The PDK used here is ASAP7 with modified .lib files: the timing, capacitance and power values were changed, while the .lef, .gds and wire RC files are unchanged. All results below are for the modified .lib, and differ from what the original PDK gives.

[src/rtl/led_flow_pkg.sv]
// Shared definitions for the flowing-LED sequencer: mode and direction encodings
// plus the default prescaler period used when LED_FLOW_INTERNAL_TICK_EN is defined.
package led_flow_pkg;

    typedef enum logic [1:0] {
        MODE_SHL   = 2'd0,
        MODE_SHR   = 2'd1,
        MODE_PP    = 2'd2,
        MODE_BLINK = 2'd3
    } mode_e;

    typedef enum logic {
        DIR_DOWN = 1'b0,
        DIR_UP   = 1'b1
    } dir_e;

    localparam int DEFAULT_TICK_DIV = 25_000_000;
    localparam int LED_NUM_MIN      = 2;
    localparam int LED_NUM_MAX      = 16;

endpackage

[src/rtl/led_tick_gen.sv]
// Free-running prescaler producing a one-cycle tick every TICK_DIV clk cycles;
// only instantiated when LED_FLOW_INTERNAL_TICK_EN is defined.
module led_tick_gen
    import led_flow_pkg::*;
#(
    parameter int TICK_DIV = DEFAULT_TICK_DIV
) (
    input  logic clk,
    input  logic rst,
    output logic tick
);

    localparam int              CNT_W    = (TICK_DIV > 1) ? $clog2(TICK_DIV) : 1;
    localparam logic [CNT_W-1:0] CNT_LAST = CNT_W'(TICK_DIV - 1);
    localparam logic [CNT_W-1:0] CNT_ONE  = CNT_W'(1);

    logic [CNT_W-1:0] count;

    always_ff @(posedge clk) begin
        if (rst) begin
            count <= '0;
        end else if (count == CNT_LAST) begin
            count <= '0;
        end else begin
            count <= count + CNT_ONE;
        end
    end

    // Decoded from the registered count so the first tick lands TICK_DIV edges after reset.
    assign tick = (count == CNT_LAST);

endmodule

[src/rtl/led_flow_seq.sv]
// Flowing-LED sequencer: shift-left, shift-right, ping-pong and blink patterns
// advanced once per step. Define LED_FLOW_INTERNAL_TICK_EN to use the built-in prescaler.
module led_flow_seq
    import led_flow_pkg::*;
#(
    parameter int LED_NUM  = 4,
    parameter int TICK_DIV = DEFAULT_TICK_DIV
) (
    input  logic               clk,
    input  logic               rst,
    input  logic               tick,
    input  logic [1:0]         mode,
    input  logic               pause,
    output logic [LED_NUM-1:0] led,
    output logic               wrap
);

    localparam logic [LED_NUM-1:0] LED_LSB = {{(LED_NUM-1){1'b0}}, 1'b1};
    localparam logic [LED_NUM-1:0] LED_MSB = {1'b1, {(LED_NUM-1){1'b0}}};
    localparam logic [LED_NUM-1:0] LED_ALL = {LED_NUM{1'b1}};

    mode_e mode_q;
    mode_e mode_in;
    dir_e  dir;
    logic  tick_eff;
    logic  step;
    logic  led_onehot;

`ifdef LED_FLOW_INTERNAL_TICK_EN
    logic unused_tick;

    led_tick_gen #(
        .TICK_DIV(TICK_DIV)
    ) u_tick_gen (
        .clk (clk),
        .rst (rst),
        .tick(tick_eff)
    );

    assign unused_tick = tick;
`else
    logic unused_tick_div;

    assign tick_eff        = tick;
    assign unused_tick_div = (TICK_DIV != 0);
`endif

    assign mode_in    = mode_e'(mode);
    assign step       = tick_eff && !pause;
    assign led_onehot = (led != '0) && ((led & (led - LED_LSB)) == '0);

    function automatic logic [LED_NUM-1:0] entry_pattern(input mode_e m);
        case (m)
            MODE_SHR:   return LED_MSB;
            MODE_BLINK: return LED_ALL;
            default:    return LED_LSB;
        endcase
    endfunction

    // Mode changes only take effect on a step; a corrupted pattern in the one-hot modes reloads the entry pattern.
    always_ff @(posedge clk) begin
        if (rst) begin
            led    <= LED_LSB;
            mode_q <= MODE_SHL;
            dir    <= DIR_UP;
            wrap   <= 1'b0;
        end else begin
            wrap <= 1'b0;
            if (step) begin
                if (mode_in != mode_q) begin
                    led    <= entry_pattern(mode_in);
                    mode_q <= mode_in;
                    if (mode_in == MODE_PP) begin
                        dir <= DIR_UP;
                    end
                end else if ((mode_q != MODE_BLINK) && !led_onehot) begin
                    led <= entry_pattern(mode_q);
                    if (mode_q == MODE_PP) begin
                        dir <= DIR_UP;
                    end
                end else begin
                    case (mode_q)
                        MODE_SHL: begin
                            led  <= {led[LED_NUM-2:0], led[LED_NUM-1]};
                            wrap <= led[LED_NUM-1];
                        end
                        MODE_SHR: begin
                            led  <= {led[0], led[LED_NUM-1:1]};
                            wrap <= led[0];
                        end
                        MODE_PP: begin
                            case (dir)
                                DIR_UP: begin
                                    // Already at the top end: bounce instead of shifting the bit out.
                                    if (led[LED_NUM-1]) begin
                                        led <= led >> 1;
                                        dir <= DIR_DOWN;
                                    end else begin
                                        led <= led << 1;
                                        if (led[LED_NUM-2]) begin
                                            dir <= DIR_DOWN;
                                        end
                                    end
                                end
                                DIR_DOWN: begin
                                    if (led[0]) begin
                                        led <= led << 1;
                                        dir <= DIR_UP;
                                    end else begin
                                        led <= led >> 1;
                                        if (led[1]) begin
                                            dir  <= DIR_UP;
                                            wrap <= 1'b1;
                                        end
                                    end
                                end
                            endcase
                        end
                        MODE_BLINK: begin
                            led  <= ~led;
                            wrap <= (led == '0);
                        end
                    endcase
                end
            end
        end
    end

endmodule

[config.mk]
export PLATFORM = asap7
export DESIGN_NAME = led_flow_seq
export DESIGN_NICKNAME = d
export VERILOG_FILES = /design/src/rtl/led_flow_pkg.sv /design/src/rtl/led_tick_gen.sv /design/src/rtl/led_flow_seq.sv
export SDC_FILE = /design/constraint.sdc
export NUM_CORES = 1
export LEC_CHECK = 0
export BUFFER_PORTS_ARGS = -buffer_cell BUFx2_ASAP7_75t_R
export CORE_ASPECT_RATIO = 1.1
export CORE_MARGIN = 1.2
export CORE_UTILIZATION = 45
export CORNER = WC
export CTS_BUF_LIST = BUFx4_ASAP7_75t_R BUFx8_ASAP7_75t_R
export DETAILED_ROUTE_END_ITERATION = 16
export PLACE_DENSITY = 0.67
export SLEW_MARGIN = 20
export SYNTH_ARGS = -nofsm -noshare
export SYNTH_HDL_FRONTEND = slang
export SYNTH_HIERARCHICAL = 1
export SYNTH_MINIMUM_KEEP_SIZE = 0
export SYNTH_SLANG_ARGS = --single-unit
export WC_NLDM_LIB_FILES = /design/modified/asap7sc7p5t_AO_RVT_SS_nldm_211120.lib /design/modified/asap7sc7p5t_INVBUF_RVT_SS_nldm_220122.lib /design/modified/asap7sc7p5t_OA_RVT_SS_nldm_211120.lib /design/modified/asap7sc7p5t_SIMPLE_RVT_SS_nldm_211120.lib /design/modified/asap7sc7p5t_SEQ_RVT_SS_nldm_220123.lib
[constraint.sdc]
# times in ps, capacitances in fF
create_clock -name clk -period 360 [get_ports clk]
set_clock_uncertainty 10 [all_clocks]
set_input_delay 0 -clock clk [delete_from_list [all_inputs] [get_ports clk]]
set_output_delay 0 -clock clk [all_outputs]
set_load 1 [all_outputs]
[asap7_excerpts/config.mk]
# Excerpt of asap7/config.mk
# The design's config.mk overrides what is set with ?=.
export DONT_USE_CELLS          = *x1p*_ASAP7* *xp*_ASAP7*
export DONT_USE_CELLS          += SDF* ICG*
export IO_PLACER_H             ?= M4
export IO_PLACER_V             ?= M5
export MIN_ROUTING_LAYER       ?= M2
export MIN_CLK_ROUTING_LAYER   ?= M4
export MAX_ROUTING_LAYER       ?= M7
[asap7_excerpts/tech.lef]
# Excerpt of asap7/lef/asap7_tech_1x_201209.lef
LAYER M2
  TYPE ROUTING ;
  DIRECTION HORIZONTAL ;
  WIDTH 0.018 ;
  PITCH 0.045 0.036 ;
END M2
LAYER M3
  TYPE ROUTING ;
  DIRECTION VERTICAL ;
  PITCH 0.036 ;
  WIDTH 0.018 ;
END M3
LAYER M4
  TYPE ROUTING ;
  DIRECTION HORIZONTAL ;
  PITCH 0.048 ;
  WIDTH 0.024 ;
END M4
LAYER M5
  TYPE ROUTING ;
  DIRECTION VERTICAL ;
  PITCH 0.048 ;
  WIDTH 0.024 ;
END M5
LAYER M6
  TYPE ROUTING ;
  DIRECTION HORIZONTAL ;
  PITCH 0.064 ;
  WIDTH 0.032 ;
END M6
LAYER M7
  TYPE ROUTING ;
  DIRECTION VERTICAL ;
  PITCH 0.064 ;
  WIDTH 0.032 ;
  TYPE ROUTING ;
  DIRECTION VERTICAL ;
END M7
# Excerpt of asap7/lef/asap7sc7p5t_28_R_1x_220121a.lef
SITE asap7sc7p5t
  CLASS CORE ;
  SIZE 0.054 BY 0.270 ;
END asap7sc7p5t
[asap7_excerpts/setRC.tcl]
# Excerpt of asap7/setRC.tcl
# Resistance in kohm and capacitance in fF, per um of wire. Final timing uses extracted values instead.
set_layer_rc -layer M2 -resistance 4.62311E-02 -capacitance 1.84542E-01
set_layer_rc -layer M3 -resistance 3.63251E-02 -capacitance 1.53955E-01
set_layer_rc -layer M4 -resistance 2.03083E-02 -capacitance 1.89434E-01
set_layer_rc -layer M5 -resistance 1.93005E-02 -capacitance 1.71593E-01
set_layer_rc -layer M6 -resistance 1.18619E-02 -capacitance 1.76146E-01
set_layer_rc -layer M7 -resistance 1.25311E-02 -capacitance 1.47030E-01
set_wire_rc -signal -resistance 3.23151E-02 -capacitance 1.73323E-01
set_wire_rc -clock -resistance 5.13971E-02 -capacitance 1.44549E-01
[asap7_excerpts/modified/cells.lib]
/* modified .lib (not the original values) */
/* An excerpt, not the whole library; the values are the modified ones that the flow read. It holds,
   for a selection of cell families, the type with the most instances after synthesis of the first
   run. Some cells of the worst setup path after synthesis of the first run are included. Some of
   that path's arcs have their delay table, with only the index points near the path's slews and
   loads. Where several tables fit an arc's edges, the slowest sets its delay; tables that set no
   delay on this path are left out. Further tables are examples, with their first few index points
   only. All files have the units and conditions of the first. Other cells, attributes and tables
   are omitted. */
/* /design/modified/asap7sc7p5t_AO_RVT_SS_nldm_211120.lib (modified) */
library (asap7sc7p5t_AO_RVT_SS_nldm_211120) {
  delay_model : table_lookup;
  capacitive_load_unit (1,ff);
  leakage_power_unit : "1pW";
  time_unit : "1ps";
  voltage_unit : "1V";
  input_threshold_pct_fall : 50;
  input_threshold_pct_rise : 50;
  nom_voltage : 0.63;
  output_threshold_pct_fall : 50;
  output_threshold_pct_rise : 50;
  slew_lower_threshold_pct_fall : 10;
  slew_lower_threshold_pct_rise : 10;
  slew_upper_threshold_pct_fall : 90;
  slew_upper_threshold_pct_rise : 90;
  lu_table_template (delay_template_7x7_x1) {
    variable_1 : input_net_transition;
    variable_2 : total_output_net_capacitance;
  }
  power_lut_template (power_template_7x7_x1) {
    variable_1 : input_transition_time;
    variable_2 : total_output_net_capacitance;
  }
  cell (AO21x1_ASAP7_75t_R) {
    area : 0.08748;
    leakage_power () {
      value : 1515.79;
    }
    pin (Y) {
      direction : output;
      function : "(A1 * A2) + (B)";
      max_capacitance : 46.08;
      internal_power () {
        related_pin : "B";
        when : "(!A1 * !A2)";
        rise_power (power_template_7x7_x1) {
          index_1 ("5, 10");
          index_2 ("0.72, 1.44, 2.88");
          values ( \
            "0.0792647, 0.081865, 0.0838522", \
            "0.0769687, 0.0796695, 0.0818445" \
          );
        }
      }
    }
    pin (A1) {
      direction : input;
      capacitance : 0.535086;
      rise_capacitance : 0.535086;
      fall_capacitance : 0.527342;
    }
    pin (A2) {
      direction : input;
      capacitance : 0.549382;
      rise_capacitance : 0.549135;
      fall_capacitance : 0.549382;
    }
    pin (B) {
      direction : input;
      capacitance : 0.550307;
      rise_capacitance : 0.546355;
      fall_capacitance : 0.550307;
    }
  }
  cell (AO221x1_ASAP7_75t_R) {
    area : 0.1458;
    pin (Y) {
      direction : output;
      function : "(A1 * A2) + (B1 * B2) + (C)";
      max_capacitance : 46.08;
      timing () {
        related_pin : "B1";
        timing_sense : positive_unate;
        timing_type : combinational;
        when : "(A1 * !A2 * B2 * !C)";
        cell_fall (delay_template_7x7_x1) {
          index_1 ("20, 40");
          index_2 ("0.72, 1.44");
          values ( \
            "49.2194, 55.2723", \
            "55.1621, 61.2123" \
          );
        }
      }
      timing () {
        related_pin : "B2";
        timing_sense : positive_unate;
        timing_type : combinational;
        when : "(A1 * !A2 * B1 * !C)";
        cell_fall (delay_template_7x7_x1) {
          index_1 ("5, 10, 20");
          index_2 ("0.72, 1.44, 2.88");
          values ( \
            "46.2644, 52.3427, 62.3208", \
            "47.6213, 53.6575, 63.587", \
            "50.094, 56.1936, 66.1629" \
          );
        }
      }
    }
    pin (A1) {
      direction : input;
      capacitance : 0.454641;
      rise_capacitance : 0.451692;
      fall_capacitance : 0.454641;
    }
    pin (A2) {
      direction : input;
      capacitance : 0.420855;
      rise_capacitance : 0.419909;
      fall_capacitance : 0.420855;
    }
    pin (B1) {
      direction : input;
      capacitance : 0.503002;
      rise_capacitance : 0.502887;
      fall_capacitance : 0.503002;
    }
    pin (B2) {
      direction : input;
      capacitance : 0.469103;
      rise_capacitance : 0.469103;
      fall_capacitance : 0.464849;
    }
    pin (C) {
      direction : input;
      capacitance : 0.465811;
      rise_capacitance : 0.461453;
      fall_capacitance : 0.465811;
    }
  }
}
/* /design/modified/asap7sc7p5t_INVBUF_RVT_SS_nldm_220122.lib (modified) */
library (asap7sc7p5t_INVBUF_RVT_SS_nldm_211120) {
  lu_table_template (delay_template_7x7_x1) {
    variable_1 : input_net_transition;
    variable_2 : total_output_net_capacitance;
  }
  cell (BUFx2_ASAP7_75t_R) {
    area : 0.0729;
    leakage_power () {
      value : 1942.48;
    }
    pin (Y) {
      direction : output;
      function : "A";
      max_capacitance : 92.16;
    }
    pin (A) {
      direction : input;
      capacitance : 0.511565;
      rise_capacitance : 0.511565;
      fall_capacitance : 0.511439;
    }
  }
  cell (BUFx6f_ASAP7_75t_R) {
    area : 0.1458;
    pin (Y) {
      direction : output;
      function : "A";
      max_capacitance : 184.32;
      timing () {
        related_pin : "A";
        timing_sense : positive_unate;
        timing_type : combinational;
        cell_fall (delay_template_7x7_x1) {
          index_1 ("20, 40");
          index_2 ("2.88, 5.76, 11.52");
          values ( \
            "22.4704, 25.1102, 29.5137", \
            "27.8373, 30.495, 34.8755" \
          );
        }
      }
    }
    pin (A) {
      direction : input;
      capacitance : 1.13043;
      rise_capacitance : 1.13043;
      fall_capacitance : 1.1292;
    }
  }
  cell (INVx1_ASAP7_75t_R) {
    area : 0.04374;
    leakage_power () {
      value : 1053.67;
    }
    pin (Y) {
      direction : output;
      function : "!A";
      max_capacitance : 46.08;
      timing () {
        related_pin : "A";
        timing_sense : negative_unate;
        timing_type : combinational;
        cell_rise (delay_template_7x7_x1) {
          index_1 ("5, 10");
          index_2 ("0.72, 1.44, 2.88");
          values ( \
            "7.55138, 11.1137, 18.1478", \
            "8.89618, 12.4831, 19.5252" \
          );
        }
      }
    }
    pin (A) {
      direction : input;
      capacitance : 0.590341;
      rise_capacitance : 0.590341;
      fall_capacitance : 0.589674;
    }
  }
}
/* /design/modified/asap7sc7p5t_OA_RVT_SS_nldm_211120.lib (modified) */
library (asap7sc7p5t_OA_RVT_SS_nldm_211120) {
  lu_table_template (delay_template_7x7_x1) {
    variable_1 : input_net_transition;
    variable_2 : total_output_net_capacitance;
  }
  power_lut_template (power_template_7x7_x1) {
    variable_1 : input_transition_time;
    variable_2 : total_output_net_capacitance;
  }
  cell (OA211x2_ASAP7_75t_R) {
    area : 0.11664;
    leakage_power () {
      value : 2065.14;
    }
    pin (Y) {
      direction : output;
      function : "(A1 * B * C) + (A2 * B * C)";
      max_capacitance : 92.16;
      timing () {
        related_pin : "A1";
        timing_sense : positive_unate;
        timing_type : combinational;
        cell_rise (delay_template_7x7_x1) {
          index_1 ("5, 10, 20");
          index_2 ("1.44, 2.88, 5.76");
          values ( \
            "51.0758, 59.8838, 74.6279", \
            "52.9489, 61.7354, 76.4972", \
            "56.9466, 65.7588, 80.4948" \
          );
        }
      }
      internal_power () {
        related_pin : "C";
        when : "(!A1 * A2 * B)";
        rise_power (power_template_7x7_x1) {
          index_1 ("5, 10");
          index_2 ("1.44, 2.88");
          values ( \
            "0.122573, 0.125786", \
            "0.121997, 0.125219" \
          );
        }
      }
    }
    pin (A1) {
      direction : input;
      capacitance : 0.511345;
      rise_capacitance : 0.508561;
      fall_capacitance : 0.511345;
    }
    pin (A2) {
      direction : input;
      capacitance : 0.543985;
      rise_capacitance : 0.543985;
      fall_capacitance : 0.543477;
    }
    pin (B) {
      direction : input;
      capacitance : 0.412384;
      rise_capacitance : 0.412384;
      fall_capacitance : 0.406727;
    }
    pin (C) {
      direction : input;
      capacitance : 0.423926;
      rise_capacitance : 0.423926;
      fall_capacitance : 0.416144;
    }
  }
}
/* /design/modified/asap7sc7p5t_SIMPLE_RVT_SS_nldm_211120.lib (modified) */
library (asap7sc7p5t_SIMPLE_RVT_SS_nldm_211120) {
  lu_table_template (delay_template_7x7_x1) {
    variable_1 : input_net_transition;
    variable_2 : total_output_net_capacitance;
  }
  cell (AND3x2_ASAP7_75t_R) {
    area : 0.10206;
    pin (Y) {
      direction : output;
      function : "(A * B * C)";
      max_capacitance : 92.16;
      timing () {
        related_pin : "C";
        timing_sense : positive_unate;
        timing_type : combinational;
        cell_fall (delay_template_7x7_x1) {
          index_1 ("10, 20");
          index_2 ("2.88, 5.76");
          values ( \
            "25.2853, 31.3168", \
            "28.2019, 34.2365" \
          );
        }
      }
    }
    pin (A) {
      direction : input;
      capacitance : 0.553549;
      rise_capacitance : 0.553375;
      fall_capacitance : 0.553549;
    }
    pin (B) {
      direction : input;
      capacitance : 0.514577;
      rise_capacitance : 0.514577;
      fall_capacitance : 0.504963;
    }
    pin (C) {
      direction : input;
      capacitance : 0.547644;
      rise_capacitance : 0.547644;
      fall_capacitance : 0.536951;
    }
  }
  cell (AND4x1_ASAP7_75t_R) {
    area : 0.10206;
    leakage_power () {
      value : 1258.89;
    }
    pin (Y) {
      direction : output;
      function : "(A * B * C * D)";
      max_capacitance : 46.08;
    }
    pin (A) {
      direction : input;
      capacitance : 0.558592;
      rise_capacitance : 0.557927;
      fall_capacitance : 0.558592;
    }
    pin (B) {
      direction : input;
      capacitance : 0.51605;
      rise_capacitance : 0.51605;
      fall_capacitance : 0.507153;
    }
    pin (C) {
      direction : input;
      capacitance : 0.512382;
      rise_capacitance : 0.512382;
      fall_capacitance : 0.501938;
    }
    pin (D) {
      direction : input;
      capacitance : 0.531746;
      rise_capacitance : 0.531746;
      fall_capacitance : 0.51995;
    }
  }
  cell (NAND2x1_ASAP7_75t_R) {
    area : 0.08748;
    leakage_power () {
      value : 1009.7;
    }
    pin (Y) {
      direction : output;
      function : "(!A) + (!B)";
      max_capacitance : 46.08;
      timing () {
        related_pin : "A";
        timing_sense : negative_unate;
        timing_type : combinational;
        cell_rise (delay_template_7x7_x1) {
          index_1 ("5, 10, 20");
          index_2 ("0.72, 1.44");
          values ( \
            "13.7375, 18.0935", \
            "15.2465, 19.6399", \
            "18.4932, 22.8599" \
          );
        }
      }
    }
    pin (A) {
      direction : input;
      capacitance : 1.24861;
      rise_capacitance : 1.24861;
      fall_capacitance : 1.20477;
    }
    pin (B) {
      direction : input;
      capacitance : 1.248;
      rise_capacitance : 1.24788;
      fall_capacitance : 1.248;
    }
  }
  cell (NOR2x1_ASAP7_75t_R) {
    area : 0.08748;
    leakage_power () {
      value : 1203.75;
    }
    pin (Y) {
      direction : output;
      function : "(!A * !B)";
      max_capacitance : 46.08;
      timing () {
        related_pin : "A";
        timing_sense : negative_unate;
        timing_type : combinational;
        cell_rise (delay_template_7x7_x1) {
          index_1 ("5, 10");
          index_2 ("0.72, 1.44");
          values ( \
            "10.598, 14.132", \
            "11.8384, 15.3987" \
          );
        }
      }
    }
    pin (A) {
      direction : input;
      capacitance : 1.41031;
      rise_capacitance : 1.36964;
      fall_capacitance : 1.41031;
    }
    pin (B) {
      direction : input;
      capacitance : 1.43348;
      rise_capacitance : 1.43348;
      fall_capacitance : 1.4309;
    }
  }
  cell (OR3x1_ASAP7_75t_R) {
    area : 0.08748;
    leakage_power () {
      value : 1970.85;
    }
    pin (Y) {
      direction : output;
      function : "(A) + (B) + (C)";
      max_capacitance : 46.08;
    }
    pin (A) {
      direction : input;
      capacitance : 0.7359;
      rise_capacitance : 0.7359;
      fall_capacitance : 0.734908;
    }
    pin (B) {
      direction : input;
      capacitance : 0.68461;
      rise_capacitance : 0.675774;
      fall_capacitance : 0.68461;
    }
    pin (C) {
      direction : input;
      capacitance : 0.685308;
      rise_capacitance : 0.673337;
      fall_capacitance : 0.685308;
    }
  }
  cell (OR4x1_ASAP7_75t_R) {
    area : 0.10206;
    pin (Y) {
      direction : output;
      function : "(A) + (B) + (C) + (D)";
      max_capacitance : 46.08;
      timing () {
        related_pin : "B";
        timing_sense : positive_unate;
        timing_type : combinational;
        cell_fall (delay_template_7x7_x1) {
          index_1 ("10, 20, 40");
          index_2 ("0.72, 1.44, 2.88");
          values ( \
            "59.906, 66.8565, 77.9558", \
            "61.8707, 68.8273, 79.9248", \
            "66.2709, 73.2142, 84.3383" \
          );
        }
      }
    }
    pin (A) {
      direction : input;
      capacitance : 0.742344;
      rise_capacitance : 0.742344;
      fall_capacitance : 0.738568;
    }
    pin (B) {
      direction : input;
      capacitance : 0.683239;
      rise_capacitance : 0.674665;
      fall_capacitance : 0.683239;
    }
    pin (C) {
      direction : input;
      capacitance : 0.677843;
      rise_capacitance : 0.667249;
      fall_capacitance : 0.677843;
    }
    pin (D) {
      direction : input;
      capacitance : 0.703428;
      rise_capacitance : 0.69049;
      fall_capacitance : 0.703428;
    }
  }
  cell (XOR2x2_ASAP7_75t_R) {
    area : 0.16038;
    leakage_power () {
      value : 3785.26;
    }
    pin (Y) {
      direction : output;
      function : "(A * !B) + (!A * B)";
      max_capacitance : 92.16;
      timing () {
        related_pin : "A";
        timing_sense : positive_unate;
        timing_type : combinational;
        when : "!B";
        cell_fall (delay_template_7x7_x1) {
          index_1 ("5, 10, 20");
          index_2 ("1.44, 2.88");
          values ( \
            "40.2336, 45.8623", \
            "41.5298, 47.1567", \
            "44.3952, 50.0209" \
          );
        }
      }
    }
    pin (A) {
      direction : input;
      capacitance : 0.982816;
      rise_capacitance : 0.908868;
      fall_capacitance : 0.982816;
    }
    pin (B) {
      direction : input;
      capacitance : 1.04534;
      rise_capacitance : 1.04534;
      fall_capacitance : 1.03606;
    }
  }
}
/* /design/modified/asap7sc7p5t_SEQ_RVT_SS_nldm_220123.lib (modified) */
library (asap7sc7p5t_SEQ_RVT_SS_nldm_220123) {
  lu_table_template (delay_template_7x7) {
    variable_1 : input_net_transition;
    variable_2 : total_output_net_capacitance;
  }
  power_lut_template (passive_power_template_7x1) {
    variable_1 : input_transition_time;
  }
  cell (DFFHQNx1_ASAP7_75t_R) {
    area : 0.2916;
    leakage_power () {
      value : 2896.38;
    }
    pin (QN) {
      direction : output;
      function : "IQN";
      max_capacitance : 46.08;
      timing () {
        related_pin : "CLK";
        timing_sense : non_unate;
        timing_type : rising_edge;
        cell_fall (delay_template_7x7) {
          index_1 ("5, 10");
          index_2 ("0.72, 1.44");
          values ( \
            "65.4961, 73.3889", \
            "67.2184, 75.1071" \
          );
        }
      }
    }
    pin (CLK) {
      direction : input;
      capacitance : 0.61636;
      rise_capacitance : 0.616262;
      fall_capacitance : 0.61636;
      internal_power () {
        when : "(!D * !QN)";
        fall_power (passive_power_template_7x1) {
          index_1 ("5, 10");
          values ( \
            "0.424224, 0.422247" \
          );
        }
      }
    }
    pin (D) {
      direction : input;
      capacitance : 0.724122;
      rise_capacitance : 0.724122;
      fall_capacitance : 0.715747;
    }
    ff (IQN,IQNN) {
      clocked_on : "CLK";
      next_state : "!D";
    }
  }
}
(results with the modified .lib)
# Cells and area after synthesis of the first run, for the excerpt's cell types

Cells by type:

| cell type        | number | area of all instances (µm²) |
|---|---|---|
| INVx1            | 13     | 0.569 |
| AO21x1           | 9      | 0.787 |
| DFFHQNx1         | 8      | 2.333 |
| OA211x2          | 8      | 0.933 |
| BUFx2            | 7      | 0.510 |
| AO221x1          | 6      | 0.875 |
| AND4x1           | 5      | 0.510 |
| NAND2x1          | 5      | 0.437 |
| OR3x1            | 5      | 0.437 |
| NOR2x1           | 4      | 0.350 |
| XOR2x2           | 3      | 0.481 |
| OR4x1            | 2      | 0.204 |
| BUFx6f           | 1      | 0.146 |
| AND3x2           | 1      | 0.102 |
| other types (10) | 20     | 2.114 |
| all cells        | 97     | 10.789 |

# Worst setup path after synthesis of the first run, arc by arc

Ideal clock, no wire load.

Path type: reg-to-reg
Clock arrival at the launching flip-flop: 0.0 ps

Arc by arc:

| cell type | arc     | transitions | input slew (ps) | fanout | load capacitance (fF) | arc delay (ps) | output arrival (ps) |
|---|---|---|---|---|---|---|---|
| DFFHQNx1  | CLK->QN | rise->fall  | 0.0             | 1      | 1.13                  | 68.3           | 68.3 |
| BUFx6f    | A->Y    | fall->fall  | 34.2            | 10     | 7.84                  | 30.5           | 98.8 |
| XOR2x2    | A->Y    | fall->fall  | 16.2            | 1      | 0.54                  | 39.8           | 138.6 |
| AND3x2    | C->Y    | fall->fall  | 14.6            | 3      | 3.16                  | 27.2           | 165.8 |
| OR4x1     | B->Y    | fall->fall  | 17.1            | 4      | 2.00                  | 72.6           | 238.4 |
| AO221x1   | B1->Y   | fall->fall  | 39.1            | 1      | 0.46                  | 52.8           | 291.1 |
| AO221x1   | B2->Y   | fall->fall  | 18.4            | 1      | 0.72                  | 49.7           | 340.8 |

Data arrival time: 340.8 ps
Data required time: 339.7 ps
Path slack: -1.1 ps

(results with the modified .lib)
==> impl_metrics.toml, run 1 <==
[cts]
cts_tree = "built"
clkSinkCount = 8
clk_pin_slew_ps = 17
clock_latency_ps = 51
clockRootBuffer = "BUFx4"
numCtsBuffers = 3
clockBufferDepth = 2
h-tree-depth = 1

[synthesis]
synth.avg_cell_area_um2 = 0.111
synthArstFlopShare = 0
synth_top_area_share = 0.216
yosysWarnings = 32
synthFlopType = "DFFHQNx1"
synthesis.nets = 103
ys_seq_area_frac = 0.216
yosys.area.top_type = "DFFHQNx1"
synth_area_um2 = 10.8
synth_cells = 97
netlist_top_cells_area = "DFFHQNx1 22%, OA211x2 8.6%, AO221x1 8.1%, AO21x1 7.3%, INVx1 5.3%"
ys_ff_latch = 8
synth_cell_type_count = 24

[timing]
fin_tns_setup_ps = 0
max-slew-margin-rel = 0.733
rsz0062_at_grt = "yes"
clock.fmax_mhz = 2790
finalSetupViolCount = 0
slew_violations = 0
worst_pin_slew_ps = 85.4
period_share = 0.995
finalCriticalPeriod_ps = 358
final-hold-violation-count = 0

[floorplan]
die_area_um2 = 53.3
initial_core_util = 0.484
fp-row-count = 18
die_x_um = 7.07
die_y_um = 7.54
coreArea_um2 = 22.3
ios = 11

[grt]
use_m3 = 0.114
track_usage = 0.0573
grt_use_m2 = 0.126
grt_pass1_vias = 956
top_usage_layer = "M2"
grt.overflow.total = 0
use_m4 = 0.00940
grt_pass1_wl_um = 402
grt_max_degree = 20

[drt]
wl_m4_um = 18
drc_errors = 0
drt-vias-per-instance = 6.46
wl_per_cell_um = 1.56
dr.first_iter.drc_count = 15
num_vias = 1027
wl_m2_um = 94
postRouteAntennaNets = 0
wl_m3_um = 123
routed_wl_um = 248
drt-pass1-iter-count = 4

[power]
p_int_w = 0.0000396
p_comb_frac = 0.394
finalPower_w = 0.0000622
seq_power_share = 0.356
power_switching_share = 0.361
powerDensity_nw_per_um2 = 4370
leakage_nw = 184
clkPwrFrac = 0.251
vdd_ir_drop_max_v = 0.00206
netSwitchingPower_w = 0.0000225

[critical_path]
reg2reg_slack_ps = 2
r2r_end = "led[0]$_SDFFE_PP1P_"
r2r_cells = 5
r2r_start = "led[0]$_SDFFE_PP1P_"
required_ps = 396
critical_path_peak_fanout = 4
cp.arrival_ps = 394
worstSetupStartpointType = "flop"
end_kind = "flop"
worstSetupPathType = "reg -> reg"

[worst_hold_path]
worstHoldStart = "pause"
hold_depth = 4
holdPathEnd = "wrap$_SDFF_PP0_"
worstHoldPathType = "in -> reg"

[cells_and_area]
fillCellCount = 136
post_layout_nonfiller_instances = 159
fin_area_um2 = 14.2
final_layout_size_suffix_gt1_frac = 0.447
nets = 131
area_delta_synth_final_pct = 31.9
diodes = 0
finish.utilization = 0.638

[place]
port_buffers = 10
placed_area_um2 = 13.2
dp_hpwl_um = 182
placedCellCount = 148
finalWeightedCongestion = 0.489

[outcome]
status = "complete, no violations"

[job]
maxCapViolations = 0
[layout make-up]
class	count	area (µm²)	area share
Inverter	14	0.627	0.0441
Clock buffer	3	0.306	0.0215
Tap cell	36	1.05	0.0738
Sequential cell	8	2.33	0.164
Multi-Input combinational cell	66	7.20	0.506
Timing Repair Buffer	32	2.71	0.191
[placed cells by master (no fill, tap or decap)]
master and instances:
AND2x2 2, AND2x4 1, AND3x1 4, AND3x2 1, AND4x1 5, AND5x1 2, AO21x1 9, AO221x1 6
AO32x1 4, AOI221x1 1, BUFx2 26, BUFx3 1, BUFx4 3, BUFx6f 5, DFFHQNx1 8, INVx1 13
INVx2 1, NAND2x1 4, NAND2x2 1, NOR2x1 4, NOR3x1 1, OA211x2 8, OA21x2 2, OR2x2 1
OR3x1 5, OR4x1 2, XOR2x2 3
[power groups by stage]
stage	clock network, W	registers [W]	logic, W
after global routing	0.0000168	0.0000222	0.0000257
after detailed placement	0	0.0000225	0.0000226
after floorplan	0	0.0000219	0.0000184
final	0.0000156	0.0000221	0.0000245
after global placement	0	0.0000225	0.0000226
after CTS	0.0000157	0.0000220	0.0000231
[synthesized netlist by cell type (all sizes together), types with 2 or more instances]
master  instances
AND2            3
OA21            2
OA211           8
NAND2           5
INV            14
AO32            4
OR3             5
OR4             2
BUF             9
AND3            5
XOR2            3
DFFHQN          8
AO21            9
NOR2            4
AND4            5
AO221           6
AND5            2
[routing by layer]
layer	part of all wire	up-vias
M5	0.044	0
M4	0.073	9
M3	0.50	63
M6	0	0
M1	-	411
M7	0	-
M2	0.38	544
[how the worst max path moves through the flow]
stage	startpoint	end	slack (ps)
after CTS	led[0]$_SDFFE_PP1P_	led[3]$_SDFFE_PP0P_	1
after floorplan	led[3]$_SDFFE_PP0P_	led[0]$_SDFFE_PP1P_	-1
after global routing	led[0]$_SDFFE_PP1P_	led[0]$_SDFFE_PP1P_	-8
after global placement	led[0]$_SDFFE_PP1P_	led[3]$_SDFFE_PP0P_	4
final	led[0]$_SDFFE_PP1P_	led[0]$_SDFFE_PP1P_	2
after detailed placement	led[0]$_SDFFE_PP1P_	led[3]$_SDFFE_PP0P_	0.8
[flip-flops by register name, indices dropped and copies added (netlist names)]
signal	cells
dir	1
led	4
mode_q	2
wrap	1
[per-stage QoR]
step                setup slack (ps)  hold WS (ps)
finish                          1.69          6.99
global placement                3.98          14.3
global route                   -7.50          9.54
detailed placement             0.776          15.0
CTS                             1.37          6.11
floorplan                      -1.10         -9.71
[kinds of logic after synthesis]
group | synth area share
AO/OA/AOI/OAI | 0.322
XOR/XNOR | 0.0446
buffers and inverters | 0.127
flip-flops | 0.216
AND/OR/NAND/NOR | 0.291
[what timing repair did]
| item | CTS | global route |
|---|---|---|
| endpoints found under the setup margin | 0 | 3 |
| setup buffers | 0 | 3 |
| hold buffers | 4 | 0 |
| hold endpoints to repair | 6 | 0 |
| gates resized for setup | 0 | 4 |
[worst max-delay path: stages, from the launching register on]
cell      delay [ps]
DFFHQNx1          92
XOR2x2            49
AND3x2            25
OR4x1             71
AO221x1           56
AO221x1           49
No activity file was read; power rests on OpenSTA's default activity.
==> run 2, diff against run 1 <==
Settings changed: CORE_UTILIZATION 45 to 53, PLACE_DENSITY 0.67 to 0.77, REMOVE_ABC_BUFFERS set to 1.
(results with the modified .lib)
==> impl_metrics.toml, run 2 (same netlist as run 1, synthesis figures left out) <==
[timing]
rsz0062_at_grt = "yes"
final-hold-violation-count = 0
slew_violations = 0
holdWs_ps = 5.48
period_share = 1.03
fin_tns_setup_ps = -12.2
worst_pin_slew_ps = 87.5
max-slew-margin-rel = 0.726
clock.fmax_mhz = 2700
finalCriticalPeriod_ps = 371
finalSetupViolCount = 2
fin_ws_ps = -10.8

[place]
dp_hpwl_um = 210
finalWeightedCongestion = 0.510
pre_cts_ws_ps = -6.75
port_buffers = 10

[cts]
numCtsBuffers = 3
clockRootBuffer = "BUFx4"
cts_tree = "built"
clk_pin_slew_ps = 18
clockBufferDepth = 2
h-tree-depth = 1
clock_latency_ps = 52
clkSinkCount = 8

[drt]
wl_m3_um = 144
drt-pass1-iter-count = 4
postRouteAntennaNets = 0
routed_wl_um = 276
drc_errors = 0
num_vias = 1084
drt-vias-per-instance = 6.82
wl_m4_um = 29
wl_per_cell_um = 1.74
dr.first_iter.drc_count = 70
wl_m2_um = 92

[cells_and_area]
mostFrequentLayoutCells = "30 x BUFx2, 12 x INVx1, 9 x AO21x1, 8 x OA211x2, 8 x DFFHQNx1"
diodes = 0
nets = 135
finish.utilization = 0.780
reg_top3 = "led: 4 flops, mode_q: 2 flops"
fillCellCount = 98
regMostFlops = "led"
largest_reg_flops = 4
multiInputGateArea_um2 = 7.10
layout_commonest_cell = "BUFx2"
area_delta_synth_final_pct = 31.6
seqCellArea_um2 = 2.33
final_layout_size_suffix_gt1_frac = 0.472

[critical_path]
worstSetupPathType = "reg -> reg"
required_ps = 397
critical_path_peak_fanout = 5
worstSetupStartpointType = "flop"
cp.arrival_ps = 407
end_kind = "flop"

[grt]
track_usage = 0.0739
grt_pass1_vias = 980
grt.overflow.total = 0
grt_max_degree = 20
grt_pass1_wl_um = 436

[power]
p_comb_frac = 0.392
p_int_w = 0.0000396
clkPwrFrac = 0.257
seq_power_share = 0.351
powerDensity_nw_per_um2 = 4450
leakage_nw = 184
power_switching_share = 0.371
netSwitchingPower_w = 0.0000235
vdd_ir_drop_max_v = 0.00255

[worst_hold_path]
worstHoldPathType = "in -> reg"

[floorplan]
ios = 11
initial_core_util = 0.593
die_area_um2 = 47.8
die_x_um = 6.70
die_y_um = 7.13
fp-row-count = 16
coreArea_um2 = 18.2

[outcome]
violations = "setup timing"
status = "complete, but fails checks"

[job]
maxCapViolations = 0
==> run 2: area by class of cell <==
cell class,count,share of cell area
tap,32,0.0657
multi-input combinational,66,0.500
sequential,8,0.164
clock buffer,3,0.0216
timing repair buffer,36,0.203
inverter,14,0.0452
==> run 2: path summary, 6_finish.rpt <==
path / depth (start not counted) / slack [ps] / from / to
setup / recovery: 5 / -11 / mode_q[1]$_SDFFE_PP0P_ / led[0]$_SDFFE_PP1P_
hold / removal: 4 / 5 / pause / wrap$_SDFF_PP0_
setup reg to reg: 5 / -11 / mode_q[1]$_SDFFE_PP0P_ / led[0]$_SDFFE_PP1P_
hold reg to reg: 3 / 117 / dir$_SDFFE_PP1P_ / dir$_SDFFE_PP1P_
==> run 2: what timing repair did <==
action                                  in CTS  in global routing
cloned                                       0                  0
hold buffers                                 4                  0
pin swaps                                    4                  9
resized for setup                            0                  3
setup buffers                                2                  2
endpoints found under the setup margin       3                  6
endpoints found under the hold margin        6                  0
==> run 2: metal layers <==
layer,up-vias,GRT usage,part of all wire
M1,419,-,-
M2,576,0.153,0.33
M3,79,0.154,0.52
M4,10,0.0218,0.11
M5,0,0.0281,0.036
M6,0,0,0
M7,-,0,0
==> run 2: power by group through the flow <==
| stage | sequential [W] | combinational, W | clock (W) |
|---|---|---|---|
| final | 0.0000222 | 0.0000248 | 0.0000163 |
| after CTS | 0.0000221 | 0.0000240 | 0.0000160 |
| after global routing | 0.0000223 | 0.0000258 | 0.0000170 |
| after detailed placement | 0.0000227 | 0.0000232 | 0 |
| after global placement | 0.0000227 | 0.0000228 | 0 |
| after floorplan | 0.0000247 | 0.0000141 | 0 |
==> run 2: per-stage QoR <==
stage          power (W)  instance area (µm²)  std cells
2_1_floorplan  0.0000388                 10.0         88
3_3_place_gp   0.0000455                 13.3        148
3_5_place_dp   0.0000459                 13.3        148
4_1_cts        0.0000622                 14.0        157
5_1_grt        0.0000651                 14.2        159
6_report       0.0000633                 14.2        159
==> run 2: critical path, stage by stage (launching register included) <==
cell      delay [ps]
DFFHQNx1          98
BUFx2             43
NOR2x1            22
OR4x1             83
AO221x1           55
AO221x1           53
==> run 3, diff against run 2 <==
Settings changed: CORE_UTILIZATION 53 to 50, PLACE_DENSITY 0.77 to 0.73, SKIP_LAST_GASP set to 1.
Clock period 360 ps to 310 ps, I/O delays scaled along.
(results with the modified .lib)
==> impl_metrics.toml, run 3 (same netlist as run 1, synthesis figures left out) <==
[cells_and_area]
reg_top3 = "led: 4 flops, mode_q: 2 flops"
regMostFlops = "led"
mostFrequentLayoutCells = "35 x BUFx2, 12 x INVx1, 9 x AO21x1"
finish.utilization = 0.752
layout_commonest_cell = "BUFx2"
area_delta_synth_final_pct = 40.0
diodes = 0
largest_reg_flops = 4
final_layout_size_suffix_gt1_frac = 0.504
nets = 145

[timing]
period_share = 1.15
finalSetupViolCount = 6
fin_tns_setup_ps = -217
finalCriticalPeriod_ps = 356
final-hold-violation-count = 0
holdWs_ps = 4.94
clock.fmax_mhz = 2810
worst_pin_slew_ps = 71.7
slew_violations = 0
rsz0062_at_grt = "yes"
max-slew-margin-rel = 0.776
fin_ws_ps = -45.6

[outcome]
status = "complete, but fails checks"
violations = "setup timing"

[cts]
clockBufferDepth = 2
clkSinkCount = 8
h-tree-depth = 1
clk_pin_slew_ps = 17
clock_latency_ps = 51
cts_tree = "built"
numCtsBuffers = 3
clockRootBuffer = "BUFx4"

[critical_path]
critical_path_peak_fanout = 5
cp.arrival_ps = 391
required_ps = 346
crit_path_frequent_cell = "AO221x1"
worstSetupStartpointType = "flop"
critPathMaxStageDelay_ps = 81
worstSetupPathType = "reg -> reg"
crit_chain = "BUFx3 -> AND2x4 -> AO32x1 -> AO221x1 -> AO221x1 -> AO221x1"
cpMaxStageDelayCell = "DFFHQNx1"
end_kind = "flop"

[grt]
grt_pass1_wl_um = 425
grt.overflow.total = 0
track_usage = 0.0686
grt_pass1_vias = 1025
grt_max_degree = 19

[power]
leakage_nw = 203
vdd_ir_drop_max_v = 0.00277
powerDensity_nw_per_um2 = 4930

[drt]
postRouteAntennaNets = 0
num_vias = 1094
wl_m2_um = 87
routed_wl_um = 261
drt-vias-per-instance = 6.40
wl_per_cell_um = 1.53
drc_errors = 0
wl_m3_um = 139
wl_m4_um = 23
drt-pass1-iter-count = 4
dr.first_iter.drc_count = 15

[worst_hold_path]
worstHoldPathType = "in -> reg"

[floorplan]
initial_core_util = 0.537
fp-row-count = 17
die_area_um2 = 49.7
die_x_um = 6.83
ios = 11
coreArea_um2 = 20.1
die_y_um = 7.27

[job]
maxCapViolations = 0

[place]
finalWeightedCongestion = 0.514
port_buffers = 10
dp_hpwl_um = 196
[run 3: cell types whose count changed in the layout (fill, tap and decap cells not counted), sizes merged]
cell / delta
BUF: +10
[run 3: stage by stage]
stage          instances  setup WS [ps]  total power [W]  area [µm²]
6_report             171          -45.6        0.0000744        15.1
5_1_grt              171          -56.1        0.0000767        15.1
4_1_cts              169          -46.3        0.0000734        14.9
3_5_place_dp         157          -57.1        0.0000536        13.9
3_3_place_gp         157          -48.1        0.0000533        13.9
2_1_floorplan         88          -98.5        0.0000451        10.0
[run 3: report_power, final]
| part | switching [W] | leakage [nW] | internal [W] |
|---|---|---|---|
| Clock | 0.00000970 | 5.10 | 0.00000884 |
| Combinational | 0.0000160 | 177 | 0.0000141 |
| Sequential | 0.00000127 | 21.1 | 0.0000243 |
| Total | 0.0000270 | 203 | 0.0000472 |
[run 3: final cells by class]
class	instances	area, µm²
fillers	102	4.97
inverters	14	0.642
repair buffers	46	3.69
well taps	34	0.991
multi-input cells	66	7.14
flip-flops and latches	8	2.33
clock buffers	3	0.306
[run 3: final timing paths]
path	from	end	slack, ps	depth (start not counted)
max	led[0]$_SDFFE_PP1P_	led[0]$_SDFFE_PP1P_	-46	6
min	pause	wrap$_SDFF_PP0_	5	4
max reg2reg	led[0]$_SDFFE_PP1P_	led[0]$_SDFFE_PP1P_	-46	6
min reg2reg	dir$_SDFFE_PP1P_	dir$_SDFFE_PP1P_	119	3
[run 3: layer usage]
metal	share of wire	track usage	vias to the layer above
M4	0.088	0.0188	8
M7	0	0	-
M1	-	-	439
M2	0.33	0.140	581
M6	0	0	0
M3	0.53	0.148	66
M5	0.042	0.0240	0
[run 3: critical path, delay by kind of cell (launching register included)]
kind,cells,cell delay (ps)
buf+inv,1,34
simple gates,1,23
compound gates,4,200
flops,1,81
[run 3: repair_timing]
item,CTS,global route
endpoints found under the setup margin,6,6
gates resized for setup,3,2
hold endpoints to repair,6,0
hold buffers,4,0
pin swaps,13,4
setup buffers,5,2
